`config.mk`:
```
export PLATFORM = asap7
export DESIGN_NAME = redmule_stream_addrgen
export DESIGN_NICKNAME = d
export VERILOG_FILES = /design/src/rtl/redmule_stream_addrgen.sv
export SDC_FILE = /design/constraint.sdc
export NUM_CORES = 1
export LEC_CHECK = 0
export CAP_MARGIN = 20
export CORE_MARGIN = 1
export CORE_UTILIZATION = 65
export CORNER = TC
export CTS_CLUSTER_SIZE = 25
export DETAILED_ROUTE_END_ITERATION = 8
export DONT_BUFFER_PORTS = 1
export PLACE_DENSITY_LB_ADDON = 0.05
export SLEW_MARGIN = 0
export SYNTH_ARGS = -nofsm -noshare
export SYNTH_HDL_FRONTEND = slang
export SYNTH_SLANG_ARGS = --single-unit
```
`constraint.sdc`:
```
# times in ps, capacitances in fF
create_clock -name clk_i -period 1140 [get_ports clk_i]
set_input_delay 57 -clock clk_i [delete_from_list [all_inputs] [get_ports clk_i]]
set_output_delay 57 -clock clk_i [all_outputs]
set_load 2 [all_outputs]
```
`src/rtl/redmule_stream_addrgen.sv`:
```
// ---------------------------------------------------------------------------
// redmule_stream_addrgen
//
// Two-dimensional address generator for one RedMulE stream (X/W/Y source or
// Z sink). It accepts one job from the memory scheduler per start handshake,
// emits a valid/ready address stream towards the TCDM streamer, and then
// pulses done_o for one cycle. That pulse advances the scheduler's iteration
// counters.
//
// Addresses follow base + i0*d0_stride + i1*d1_stride. They are built with
// running accumulators, so no multipliers are needed. All arithmetic wraps
// modulo 2^AW.
//
// Parameters
//   AW : address width
//   LW : width of tot_len, d0_len and d1_len
//
// Ports
//   clk_i, rst_ni   : clock, asynchronous active-low reset
//   clear_i         : synchronous soft clear (same effect as reset, aborts a job)
//   req_start_i     : job start request, honoured only while idle
//   ready_start_o   : idle, a job can be accepted
//   base_addr_i     : job base address
//   tot_len_i       : total number of addresses to emit
//   d0_len_i/_stride: inner dimension length / byte stride
//   d1_len_i/_stride: outer dimension length / byte stride
//   addr_o          : current address
//   addr_valid_o    : addr_o valid
//   addr_ready_i    : downstream accepts addr_o
//   done_o          : one-cycle pulse on job completion
//   busy_o          : job in progress (RUN or DONE)
//   perf_stall_o    : only with REDMULE_ADDRGEN_PERF_EN; counts stalled RUN cycles
//
// Optional feature macro: REDMULE_ADDRGEN_PERF_EN
// ---------------------------------------------------------------------------
module redmule_stream_addrgen #(
  parameter int unsigned AW = 32,
  parameter int unsigned LW = 16
) (
  input  logic          clk_i,
  input  logic          rst_ni,
  input  logic          clear_i,
  input  logic          req_start_i,
  output logic          ready_start_o,
  input  logic [AW-1:0] base_addr_i,
  input  logic [LW-1:0] tot_len_i,
  input  logic [LW-1:0] d0_len_i,
  input  logic [AW-1:0] d0_stride_i,
  input  logic [LW-1:0] d1_len_i,
  input  logic [AW-1:0] d1_stride_i,
  output logic [AW-1:0] addr_o,
  output logic          addr_valid_o,
  input  logic          addr_ready_i,
  output logic          done_o,
`ifdef REDMULE_ADDRGEN_PERF_EN
  output logic [31:0]   perf_stall_o,
`endif
  output logic          busy_o
);

  typedef enum logic [1:0] {
    IDLE = 2'd0,
    RUN  = 2'd1,
    DONE = 2'd2
  } state_e;

  state_e r_state;
  state_e w_state_next;

  logic [AW-1:0] r_base;
  logic [AW-1:0] r_addr;
  logic [AW-1:0] r_row_base;
  logic [AW-1:0] r_d0_stride;
  logic [AW-1:0] r_d1_stride;
  logic [LW-1:0] r_d0_last;
  logic [LW-1:0] r_d1_last;
  logic [LW-1:0] r_tot_len;
  logic [LW-1:0] r_i0;
  logic [LW-1:0] r_i1;
  logic [LW-1:0] r_beat_cnt;

  logic w_start;
  logic w_beat;
  logic w_last_beat;

  assign w_start     = (r_state == IDLE) && req_start_i;
  assign w_beat      = (r_state == RUN) && addr_ready_i;
  // tot_len is never zero while in RUN, so tot_len-1 cannot underflow here.
  assign w_last_beat = w_beat && (r_beat_cnt == (r_tot_len - LW'(1)));

  // State register.
  always_ff @(posedge clk_i or negedge rst_ni) begin
    if (!rst_ni) begin
      r_state <= IDLE;
    end else if (clear_i) begin
      r_state <= IDLE;
    end else begin
      r_state <= w_state_next;
    end
  end

  // Next-state and status outputs.
  always_comb begin
    w_state_next  = r_state;
    ready_start_o = 1'b0;
    addr_valid_o  = 1'b0;
    done_o        = 1'b0;
    busy_o        = 1'b0;
    unique case (r_state)
      IDLE: begin
        ready_start_o = 1'b1;
        if (req_start_i) begin
          w_state_next = (tot_len_i == '0) ? DONE : RUN;
        end
      end
      RUN: begin
        addr_valid_o = 1'b1;
        busy_o       = 1'b1;
        if (w_last_beat) begin
          w_state_next = DONE;
        end
      end
      DONE: begin
        done_o       = 1'b1;
        busy_o       = 1'b1;
        w_state_next = IDLE;
      end
      default: begin
        w_state_next = IDLE;
      end
    endcase
  end

  // Job latch and 2-D accumulators. r_row_base tracks base + i1*d1_stride so
  // that an inner-dimension wrap can jump to the next row in one add.
  // A zero length is stored as a last index of 0, which makes it behave as 1.
  always_ff @(posedge clk_i or negedge rst_ni) begin
    if (!rst_ni) begin
      r_base      <= '0;
      r_addr      <= '0;
      r_row_base  <= '0;
      r_d0_stride <= '0;
      r_d1_stride <= '0;
      r_d0_last   <= '0;
      r_d1_last   <= '0;
      r_tot_len   <= '0;
      r_i0        <= '0;
      r_i1        <= '0;
      r_beat_cnt  <= '0;
    end else if (clear_i) begin
      r_base      <= '0;
      r_addr      <= '0;
      r_row_base  <= '0;
      r_d0_stride <= '0;
      r_d1_stride <= '0;
      r_d0_last   <= '0;
      r_d1_last   <= '0;
      r_tot_len   <= '0;
      r_i0        <= '0;
      r_i1        <= '0;
      r_beat_cnt  <= '0;
    end else if (w_start) begin
      r_base      <= base_addr_i;
      r_addr      <= base_addr_i;
      r_row_base  <= base_addr_i;
      r_d0_stride <= d0_stride_i;
      r_d1_stride <= d1_stride_i;
      r_d0_last   <= (d0_len_i == '0) ? '0 : (d0_len_i - LW'(1));
      r_d1_last   <= (d1_len_i == '0) ? '0 : (d1_len_i - LW'(1));
      r_tot_len   <= tot_len_i;
      r_i0        <= '0;
      r_i1        <= '0;
      r_beat_cnt  <= '0;
    end else if (w_beat) begin
      r_beat_cnt <= r_beat_cnt + LW'(1);
      if (r_i0 == r_d0_last) begin
        r_i0 <= '0;
        if (r_i1 == r_d1_last) begin
          // Whole pattern done: start over from base if beats remain.
          r_i1       <= '0;
          r_row_base <= r_base;
          r_addr     <= r_base;
        end else begin
          r_i1       <= r_i1 + LW'(1);
          r_row_base <= r_row_base + r_d1_stride;
          r_addr     <= r_row_base + r_d1_stride;
        end
      end else begin
        r_i0   <= r_i0 + LW'(1);
        r_addr <= r_addr + r_d0_stride;
      end
    end
  end

  assign addr_o = r_addr;

`ifdef REDMULE_ADDRGEN_PERF_EN
  logic [31:0] r_perf_stall;

  // Stall counter: saturating, restarted by each job, frozen once RUN ends.
  always_ff @(posedge clk_i or negedge rst_ni) begin
    if (!rst_ni) begin
      r_perf_stall <= '0;
    end else if (clear_i) begin
      r_perf_stall <= '0;
    end else if (w_start) begin
      r_perf_stall <= '0;
    end else if ((r_state == RUN) && !addr_ready_i && (r_perf_stall != 32'hFFFF_FFFF)) begin
      r_perf_stall <= r_perf_stall + 32'd1;
    end
  end

  assign perf_stall_o = r_perf_stall;
`endif

endmodule

```
Word level (Yosys, flattened, before mapping)

Index checks and enable logic that the tools add are counted.

Register bits after elaboration: 258
Word-level logic and storage cells: 84

Add/subtract/negate cells: 8
Equality and inequality tests: 7
Mux-type cells: 44
Reductions and logical operators: 13

Operators by type and width:

| operator                                                              | count |
|---|---|
| 32-bit two-way mux                                                    | 15 |
| 16-bit two-way mux                                                    | 20 |
| 32-bit adder                                                          | 2 |
| 16-bit by 1-bit adder with 16-bit output, second input constant       | 3 |
| 16-bit equality test                                                  | 3 |
| 16-bit zero test                                                      | 3 |
| 16-bit by 1-bit subtractor with 16-bit output, second input constant  | 3 |
| 2-bit two-way mux                                                     | 4 |
| 3-bit != test, second input constant                                  | 2 |
| 3-bit nonzero test                                                    | 2 |
| 1-bit two-way mux                                                     | 4 |
| 2-bit case mux with 2 select lines                                    | 1 |
| 2-bit AND reduction                                                   | 2 |
| 1-bit logical AND                                                     | 3 |
| 2-bit by 1-bit equality test with 1-bit output, second input constant | 1 |
| 2-bit equality test, second input constant                            | 1 |
| 2-bit zero test                                                       | 1 |
| 2-bit nonzero test                                                    | 1 |
| 2-bit OR reduction                                                    | 1 |

Longest topological paths before layout

Gate-level depths: netlist of the first run.

Depth after elaboration: 6
Gate-level depth with buffers: 12
Depth with buffers taken out: 11

Least setup slack after synthesis of the first run

Ideal clock, no wire load.

Kind: register to register
Start: register r_state[1]
End: register r_beat_cnt[15]
Setup time: 18.7 ps
Arrival time: 403.7 ps
Required time: 1121.3 ps
Slack: 717.5 ps
Stages on the path, launching flop included: 9
Buffers on the path: 0
Clock period less this slack: 422.5 ps
Cells stage by stage: DFFASRHQNx1 > INVx1 > OR4x1 > OR4x1 > OR5x1 > OR5x1 > OR4x1 > XOR2x2 > AND2x2

Longest elaborated chain between the ends: 4

Ends and longest elaborated chain:

| what                     | line | source |
|---|---|---|
| start: declaration       | 67   | `state_e r_state;` |
| start signal: assignment | 98   | `r_state <= w_state_next;` |
| 2-bit zero test          | 86   | `assign w_start = (r_state == IDLE) && req_start_i;` |
| 1-bit logical AND        | 86   |  |
| 16-bit two-way mux       | 162  | `end else if (w_start) begin` |
| 16-bit two-way mux       | 150  | `end else if (clear_i) begin` |
| end signal: assignment   | 175  | `r_beat_cnt <= r_beat_cnt + LW'(1);` |
| end: declaration         | 80   | `logic [LW-1:0] r_beat_cnt;` |

Several ways; a longest one is shown, not always the timed one.
A chain may end at the register's enable or synchronous reset.

Worst setup path after layout of the first run

Start: register r_i0[1]
End: register r_addr[0], in the netlist addr_o[0]

Longest elaborated chain between the ends: 5

Ends and longest elaborated chain:

| what                     | line | source |
|---|---|---|
| start: declaration       | 78   | `logic [LW-1:0] r_i0;` |
| start signal: assignment | 189  | `r_i0 <= r_i0 + LW'(1);` |
| 16-bit equality test     | 176  | `if (r_i0 == r_d0_last) begin` |
| 32-bit two-way mux       | 176  |  |
| 32-bit two-way mux       | 174  | `end else if (w_beat) begin` |
| 32-bit two-way mux       | 162  |  |
| 32-bit two-way mux       | 150  |  |
| end signal: assignment   | 164  | `r_addr <= base_addr_i;` |
| end signal: assignment   | 182  | `r_addr <= r_base;` |
| end signal: assignment   | 186  | `r_addr <= r_row_base + r_d1_stride;` |
| end: declaration         | 71   | `logic [AW-1:0] r_addr;` |

No other way between the ends. The select of a mux whose other input is x is not followed.

==> results of run 1 <==
==> registers in the layout, indices dropped and copies added (netlist names) <==
register     count
r_d0_stride     32
r_i0            16
r_beat_cnt      16
r_base          32
addr_o          32
r_d1_stride     32
r_state          2
r_row_base      32
r_d1_last       16
r_i1            16
r_tot_len       16
r_d0_last       16
==> worst reg2reg max path, stage by stage (launching register included) <==
cell and delay, ps:
DFFASRHQNx1 80, XNOR2x2 45, AND4x1 18, AND5x1 23, NAND2x1 40, AND2x2 90, NOR2x1 134, OA211x2 100
OR3x1 32, INVx1 9
==> how the worst min path moves through the flow <==
| stage | start | to | slack [ps] | cells after the start |
|---|---|---|---|---|
| 6_report | base_addr_i[25] | r_row_base[25]$_DFFE_PN0P_ | 5 | 3 |
| 5_1_grt | base_addr_i[7] | r_base[7]$_DFFE_PN0P_ | 0.02 | 3 |
| 4_1_cts | d1_len_i[7] | r_d1_last[7]$_DFFE_PN0P_ | 0.05 | 4 |
| 3_5_place_dp | rst_ni | r_d1_last[5]$_DFFE_PN0P_ | 46 | 0 |
| 3_3_place_gp | rst_ni | r_d1_last[5]$_DFFE_PN0P_ | 49 | 0 |
| 2_1_floorplan | rst_ni | addr_o[0]$_DFFE_PN0P_ | 36 | 0 |
==> logic make-up after synthesis <==
group | Yosys count
compound gates | 596
xor+xnor | 191
fa+ha+maj | 50
buf+inv | 286
flops | 258
other cells | 1
simple gates | 496
==> metal layers <==
| layer | vias to the layer above | global-route usage (%) | wire length (microns) |
|---|---|---|---|
| M7 | - | 0 | 0 |
| M5 | 6 | 3.715 | 257 |
| M3 | 1914 | 32.27 | 3294 |
| M1 | 7593 | - | - |
| M4 | 230 | 5.360 | 1089 |
| M2 | 11440 | 37.56 | 2164 |
| M6 | 0 | 0 | 6 |
==> power by group <==
group          total (uW)  switching [uW]  internal, uW
Clock                 227             101           127
Combinational         669             333           336
Sequential            381            99.6           282
Total                1280             533           744
==> layout make-up <==
class | count | area (sq um) | area share (%)
sequential | 258 | 97.80 | 31.02
inverter | 199 | 8.704 | 2.761
clock inverter | 2 | 0.1458 | 0.04624
tap | 148 | 4.316 | 1.369
clock buffer | 57 | 7.902 | 2.506
tie | 258 | 11.28 | 3.579
multi-input combinational | 1333 | 154.0 | 48.84
timing repair buffer | 408 | 31.14 | 9.877
==> placed cells by master (no fill, tap or decap), drive strengths merged, types with 94 or more instances in the layout <==
cell	synthesis	final
XOR2	107	107
AO22	99	99
INV	199	201
BUF	87	465
AO21	102	102
OAI21	94	94
TIEHI	1	258
OA21	105	105
NAND2	105	105
DFFASRHQN	258	258
==> repair_timing <==
| item | 4_1_cts | 5_1_grt |
|---|---|---|
| endpoints found under the hold margin | 449 | 107 |
| setup buffers | 0 | 0 |
| hold buffers | 387 | 12 |
==> per-stage QoR <==
stage / util, % / cells / hold slack (ps) / instance area (sq um) / total power, uW
floorplan: - / 2135 / 35.84 / 278.3 / 924.2
global placement: 68.59 / 2202 / 48.57 / 276.8 / 993.4
detailed placement: 68.59 / 2202 / 45.63 / 276.8 / 999.2
CTS: 77.60 / 2648 / 0.04837 / 313.1 / 1263
global route: 78.14 / 2663 / 0.01789 / 315.3 / 1313
finish: 78.14 / 2663 / 4.728 / 315.3 / 1278
==> flow_summary.yaml, run 1 <==
drt:
  viasPerCell: 7.955
  wl_microns: 6812
  wl_per_cell_microns: 2.558
  drtIter0Drc: 671
  first_pass_iters: 4
  via_count: 21180
  drcViolationCount: 0
  final_antenna_net_count: 0
synthesis:
  synthTopCellsByCount: "258 x DFFASRHQNx1, 199 x INVx1, 107 x XOR2x2"
  synthCells: 1878
  synth_comb_area_leader: "compound AO/OA/AOI/OAI gates"
  synth_most_common_cell: "DFFASRHQNx1"
  synthesis.area_sq_um: 267.1
  synth_flop_cell: "DFFASRHQNx1"
  synth_top_area_share_pct: 36.62
  yosysWarnings: 1
  ys_top_cells_by_area: "DFFASRHQNx1 37%, XOR2x2 6.4%, XNOR2x2 5.0%, AO22x1 4.9%, OAI21x1 4.1%"
  yosys.area.top_type: "DFFASRHQNx1"
  avgSynthCellArea_sq_um: 0.1422
  ys_seq_area_share_pct: 36.62
  ys_types: 41
  synth-compound-area-share_pct: 26.70
  synthXorXnorAreaFrac_pct: 11.47
  ys_ff_latch: 258
  async_flop_share_pct: 100.0
  synth-simple-area-share_pct: 16.98
  synth_fa_ha_area_share_pct: 2.511
cells_and_area:
  nets: 2643
  area_growth_pct: 18.06
  n_antenna_cell: 0
  nFillCells: 1966
  drive_above_1_share_pct: 41.71
sta:
  finalCriticalPeriod_ps: 586.7
  max_freq_ghz: 1.704
  slew_headroom_pct: 17.53
  fin_ws_ps: 553.3
  worst_pin_slew_ps: 263.9
  setup_viol: 0
  setup_tns_ps: 0
  rsz0062_at_grt: "no"
  period_share_pct: 51.47
  hold_viol: 0
  slew_violations: 0
  fin_skew_ps: 9.109
worst_setup_path:
  rr_worst_depth: 9
  critPathLaunch: "r_i0[1]$_DFFE_PN0P_"
  r2r_start: "r_i0[1]$_DFFE_PN0P_"
  crit_buf_inv: 1
  arrival_ps: 671
  crit_path_top_delay_cell: "NOR2x1"
  path_depth: 9
  rrSetupSlack_ps: 553
  r2r_end: "addr_o[0]$_DFFE_PN0P_"
  critPathMaxStageDelay_ps: 131
  cp_top_family: "simple AND/OR/NAND/NOR gates"
  critPathRequiredTime_ps: 1224
  crit_fanout: 37
  endpoint: "addr_o[0]$_DFFE_PN0P_"
  worstPathCellList: "XNOR2x2 -> AND4x1 -> AND5x1 -> NAND2x1 -> AND2x2 -> NOR2x1 -> OA211x2 -> OR3x1 -> INVx1"
  crit_type: "reg2reg"
  start_kind: "flip-flop"
  end_kind: "flip-flop"
placed_design:
  numPortBuffers: 0
  dp_hpwl_microns: 4612
  gp_congestion: 0.6445
  dpl_worst_slack_ps: 560.6
die:
  die-area_sq_um: 496.0
  rows: 74
  pin_count: 185
  start_util_pct: 66.19
  die_h_microns: 22.27
  die_w_microns: 22.27
  design.core.area_sq_um: 403.5
flow_run:
  max_cap_violations: 0
status:
  status: "finished, final reports clean"
grt:
  grt-ovfl-total: 0
  grt_max_degree: 259
  grt_pass1_wl_microns: 10260
  grt_pass1_vias: 18830
  grt_usage_pct: 16.07
cts:
  cts_tree: "built"
  cts_sinks: 258
  cts_root_buf: "BUFx4"
  clk_latency_ps: 101
  cts.clk_slew.worst_paths_ps: 16
  cts_max_level: 2
  cts_buffers: 34
  clock_path_buffers: 3
power:
  p_leak_uw: 0.2312
  powerDensity_mw_per_mm2: 4053
  ir_drop_v: 0.001603
min_path:
  worstHoldPathType: "in2reg"
Power figures use the tool's default switching activity.
==> inputs of run 2 (changes only) <==
--- a/config.mk
+++ b/config.mk
@@ -7,7 +7,7 @@
 export LEC_CHECK = 0
 export CAP_MARGIN = 20
 export CORE_MARGIN = 1
-export CORE_UTILIZATION = 65
+export CORE_UTILIZATION = 58
 export CORNER = TC
 export CTS_CLUSTER_SIZE = 25
 export DETAILED_ROUTE_END_ITERATION = 8
==> constraint.sdc (replaced) <==
# times in ps, capacitances in fF
create_clock -name clk_i -period 520 [get_ports clk_i]
set_input_delay 26 -clock clk_i [delete_from_list [all_inputs] [get_ports clk_i]]
set_output_delay 26 -clock clk_i [all_outputs]
set_load 2 [all_outputs]
==> flow_summary.yaml, run 2 (synthesis gave the netlist of run 1 again) <==
status:
  status: "finished, final reports clean"
cells_and_area:
  nFillCells: 2338
  register_area_sq_um: 97.80
  fin_area_sq_um: 326.7
  instances_no_fill: 2811
  drive_above_1_share_pct: 44.74
  nets: 2796
  multiInputGateArea_sq_um: 154.0
  most-common-layout-cells: "556 x BUFx2, 258 x DFFASRHQNx1, 258 x TIEHIx1"
  final_common_cell: "BUFx2"
  area_growth_pct: 22.32
  n_antenna_cell: 0
grt:
  grt_pass1_vias: 19080
  grt_usage_pct: 14.74
  grt_pass1_wl_microns: 10480
  grt-ovfl-total: 0
  grt_max_degree: 259
sta:
  slew_violations: 0
  hold_viol: 0
  setup_viol: 0
  fin_ws_ps: 50.61
  fin_skew_ps: 11.35
  period_share_pct: 90.27
  setup_tns_ps: 0
  worst_pin_slew_ps: 186.7
  holdWs_ps: 3.675
  slew_headroom_pct: 41.67
  rsz0062_at_grt: "no"
  max_freq_ghz: 2.130
  finalCriticalPeriod_ps: 469.4
worst_setup_path:
  end_kind: "flip-flop"
  rrSetupSlack_ps: 51
  crit_type: "reg2reg"
  cp_top_family: "simple AND/OR/NAND/NOR gates"
  arrival_ps: 535
  rr_worst_depth: 9
  critPathRequiredTime_ps: 586
  crit_buf_inv: 1
  critPathMaxStageDelay_ps: 85
  crit_path_top_delay_cell: "DFFASRHQNx1"
  r2r_end: "addr_o[0]$_DFFE_PN0P_"
  start_kind: "flip-flop"
  r2r_start: "r_i1[1]$_DFFE_PN0P_"
  worstPathCellList: "XOR2x2 -> OR4x1 -> OR5x1 -> OR2x2 -> AND2x2 -> AO21x1 -> OA211x2 -> OR3x1 -> INVx1"
  crit_fanout: 32
cts:
  cts_sinks: 258
  clock_path_buffers: 3
  cts_max_level: 1
  clk_latency_ps: 90
  cts_buffers: 17
  ctsHoldBuffers: 452
  cts.clk_slew.worst_paths_ps: 17
  cts_setup_buffers: 0
  cts_root_buf: "BUFx8"
  cts_tree: "built"
drt:
  dr_wl_m4_microns: 936
  drtIter0Drc: 627
  wl_m2_microns: 2450
  route.m3.wl_microns: 3502
  wl_microns: 7154
  drcViolationCount: 0
  final_antenna_net_count: 0
  first_pass_iters: 4
  wl_per_cell_microns: 2.545
  via_count: 21980
  viasPerCell: 7.819
die:
  die_w_microns: 23.46
  rows: 79
  start_util_pct: 58.55
  die-area_sq_um: 550.3
  pin_count: 185
  die_h_microns: 23.46
  design.core.area_sq_um: 456.1
power:
  p_leak_uw: 0.2454
  power_frac_clock_pct: 16.3
  switching_power_uw: 1172
  switching_share_pct: 41.91
  p_int_uw: 1625
  powerDensity_mw_per_mm2: 8564
  seqPwrFrac_pct: 29.9
  ir_drop_v: 0.006091
  comb_power_share_pct: 53.8
placed_design:
  place_area_sq_um: 278.6
  placed_cells: 2227
  numPortBuffers: 0
  dpl_worst_slack_ps: 56.73
  dp_hpwl_microns: 4859
  gp_congestion: 0.6005
min_path:
  whs_path_depth: 4
  worstHoldPathType: "in2reg"
  hold_end: "r_row_base[7]$_DFFE_PN0P_"
  hp-start: "base_addr_i[7]"
flow_run:
  max_cap_violations: 0
## run 2: worst register-to-register path: stages (launching register included)
cell and delay (ps):
DFFASRHQNx1 85, XOR2x2 41, OR4x1 37, OR5x1 65, OR2x2 77, AND2x2 49
AO21x1 22, OA211x2 34, OR3x1 31, INVx1 9
## run 2: area by class of cell
| class | instances | area share, % |
|---|---|---|
| timing repair buffer | 578 | 13.47 |
| sequential | 258 | 29.94 |
| inverter | 199 | 2.664 |
| tap | 158 | 1.410 |
| clock inverter | 3 | 0.08034 |
| tie | 258 | 3.454 |
| clock buffer | 24 | 1.843 |
| multi-input combinational | 1333 | 47.14 |
## run 2: power by group through the flow
stage	Combinational, uW	Clock [uW]	Sequential [uW]
final	1500	456	837
after global placement	1350	0	839
after CTS	1470	458	833
after global routing	1560	475	847
after detailed placement	1360	0	841
after floorplan	1250	0	778
## run 2: worst max path at each step
stage,from,to,slack (ps),cells past startpoint
final,r_i1[1]$_DFFE_PN0P_,addr_o[0]$_DFFE_PN0P_,51,9
after global routing,r_i1[1]$_DFFE_PN0P_,addr_o[0]$_DFFE_PN0P_,37,9
after CTS,r_i1[1]$_DFFE_PN0P_,addr_o[0]$_DFFE_PN0P_,51,9
after detailed placement,r_i1[1]$_DFFE_PN0P_,r_i1[3]$_DFFE_PN0P_,57,8
after global placement,r_i1[1]$_DFFE_PN0P_,addr_o[0]$_DFFE_PN0P_,59,9
after floorplan,r_state[1]$_DFFE_PN0P_,r_beat_cnt[15]$_DFFE_PN0P_,98,8
## run 2: per-stage QoR
step | power (uW) | utilization (%)
2_1_floorplan | 2026 | -
3_3_place_gp | 2194 | 61.08
3_5_place_dp | 2205 | 61.08
4_1_cts | 2761 | 69.70
5_1_grt | 2880 | 71.62
6_report | 2798 | 71.62
## run 2: layer usage
layer | track usage (%) | vias to the layer above | share of wire, %
M7 | 0 | - | 0
M3 | 30.16 | 1717 | 49
M6 | 0 | 0 | 0
M5 | 3.129 | 0 | 3.7
M4 | 4.197 | 207 | 13
M2 | 34.83 | 12170 | 34
M1 | - | 7884 | -
==> inputs of run 3 (changes only) <==
--- a/config.mk
+++ b/config.mk
@@ -5,13 +5,13 @@
 export SDC_FILE = /design/constraint.sdc
 export NUM_CORES = 1
 export LEC_CHECK = 0
-export CAP_MARGIN = 20
 export CORE_MARGIN = 1
 export CORE_UTILIZATION = 58
 export CORNER = TC
 export CTS_CLUSTER_SIZE = 25
 export DETAILED_ROUTE_END_ITERATION = 8
 export DONT_BUFFER_PORTS = 1
+export HOLD_SLACK_MARGIN = 10.0
 export PLACE_DENSITY_LB_ADDON = 0.05
 export SLEW_MARGIN = 0
 export SYNTH_ARGS = -nofsm -noshare
==> flow_summary.yaml, run 3 (synthesis gave the netlist of run 1 again) <==
cts:
  cts_tree: "built"
  clk_latency_ps: 90
  cts_root_buf: "BUFx8"
  cts_buffers: 17
  ctsHoldBuffers: 453
  cts_sinks: 258
  cts_setup_buffers: 0
  cts_max_level: 1
  cts.clk_slew.worst_paths_ps: 17
  clock_path_buffers: 3
power:
  seqPwrFrac_pct: 29.6
  powerDensity_mw_per_mm2: 8514
  power_frac_clock_pct: 16.2
  switching_share_pct: 41.98
  ir_drop_v: 0.006067
  power_uw: 2827
  comb_power_share_pct: 54.1
  switching_power_uw: 1187
  p_leak_uw: 0.2521
  p_int_uw: 1640
worst_setup_path:
  critPathMaxStageDelay_ps: 85
  r2r_start: "r_i1[1]$_DFFE_PN0P_"
  rr_worst_depth: 9
  crit_fanout: 32
  start_kind: "flip-flop"
  crit_path_top_delay_cell: "DFFASRHQNx1"
  crit_type: "reg2reg"
  r2r_end: "addr_o[0]$_DFFE_PN0P_"
  rrSetupSlack_ps: 49
  arrival_ps: 538
  critPathRequiredTime_ps: 587
  worstPathCellList: "XOR2x2 -> OR4x1 -> OR5x1 -> OR2x2 -> AND2x2 -> AO21x1 -> OA211x2 -> OR3x1 -> INVx1"
  critPathLaunch: "r_i1[1]$_DFFE_PN0P_"
  end_kind: "flip-flop"
grt:
  grt_pass1_wl_microns: 10470
  grt-ovfl-total: 0
  grt_max_degree: 257
  grt_pass1_vias: 19090
  grt_usage_pct: 14.70
min_path:
  worstHoldPathType: "in2async"
sta:
  slew_violations: 0
  holdWs_ps: 6.559
  rsz0062_at_grt: "no"
  hold_viol: 0
  finalCriticalPeriod_ps: 471.3
  slew_headroom_pct: 19.87
  period_share_pct: 90.63
  setup_viol: 0
  max_freq_ghz: 2.122
  worst_pin_slew_ps: 256.4
  fin_skew_ps: 11.71
  setup_tns_ps: 0
die:
  die_h_microns: 23.46
  design.core.area_sq_um: 456.1
  pin_count: 185
  rows: 79
  die_w_microns: 23.46
  start_util_pct: 58.55
  die-area_sq_um: 550.3
drt:
  wl_per_cell_microns: 2.538
  final_antenna_net_count: 0
  drcViolationCount: 0
  via_count: 22610
  first_pass_iters: 4
  wl_microns: 7336
  viasPerCell: 7.825
  drtIter0Drc: 572
placed_design:
  gp_congestion: 0.6005
  placed_cells: 2227
  dp_hpwl_microns: 4859
  numPortBuffers: 0
cells_and_area:
  nFillCells: 2256
  nets: 2875
  register_area_sq_um: 97.80
  instances_no_fill: 2890
  most-common-layout-cells: "636 x BUFx2, 258 x DFFASRHQNx1, 258 x TIEHIx1"
  drive_above_1_share_pct: 46.34
  n_antenna_cell: 0
  final_common_cell: "BUFx2"
  multiInputGateArea_sq_um: 154.0
  area_growth_pct: 24.34
flow_run:
  max_cap_violations: 0
status:
  status: "finished, final reports clean"
run 3: cell types whose count changed in the layout (fill, tap and decap cells not counted):
cell | before | now
BUFx2 | 556 | 636
BUFx24 | 3 | 2
run 3: critical path: cells and delay by family, from the launching register on:
kind	cells	cell delay (ps)
AOI/OAI and AO/OA	2	56
DFF	1	85
buffers and inverters	1	9
and+or+nand+nor	5	257
xor gates and xnor gates	1	40
run 3: power groups by stage:
stage          Combinational (uW)  Clock [uW]  Sequential (uW)
3_5_place_dp                 1360           0              841
6_report                     1530         458              838
4_1_cts                      1480         458              833
5_1_grt                      1580         475              847
2_1_floorplan                1250           0              778
3_3_place_gp                 1350           0              839
run 3: per-layer routing:
| metal | vias to the layer above | part of all wire [%] | track usage, % | wire, microns |
|---|---|---|---|---|
| M7 | - | 0 | 0 | 0 |
| M6 | 0 | 0 | 0 | 0 |
| M5 | 0 | 3.2 | 2.956 | 238 |
| M4 | 202 | 14 | 3.834 | 1003 |
| M3 | 1916 | 50 | 30.34 | 3655 |
| M2 | 12450 | 33 | 34.94 | 2439 |
| M1 | 8042 | - | - | - |
run 3: per-stage QoR:
stage / util, % / cell area, sq um / worst slack [ps]
after floorplan: - / 278.3 / 97.52
after global placement: 61.08 / 278.6 / 58.64
after detailed placement: 61.08 / 278.6 / 56.73
after CTS: 69.72 / 318.0 / 50.56
after global routing: 72.80 / 332.1 / 36.77
final: 72.80 / 332.1 / 48.71
run 3: how the worst max path moves through the flow:
stage,to,slack [ps],cells after the start
2_1_floorplan,r_beat_cnt[15]$_DFFE_PN0P_,98,8
3_3_place_gp,addr_o[0]$_DFFE_PN0P_,59,9
3_5_place_dp,r_i1[3]$_DFFE_PN0P_,57,8
4_1_cts,addr_o[0]$_DFFE_PN0P_,51,9
5_1_grt,addr_o[0]$_DFFE_PN0P_,37,9
6_report,addr_o[0]$_DFFE_PN0P_,49,9
run 3: area by class of cell:
cell class	instances	share of cell area (%)
Clock buffer	24	1.813
Clock inverter	3	0.07903
Inverter	199	2.621
Multi-Input combinational cell	1333	46.38
Sequential cell	258	29.45
Tap cell	158	1.387
Tie cell	258	3.398
Timing Repair Buffer	657	14.87
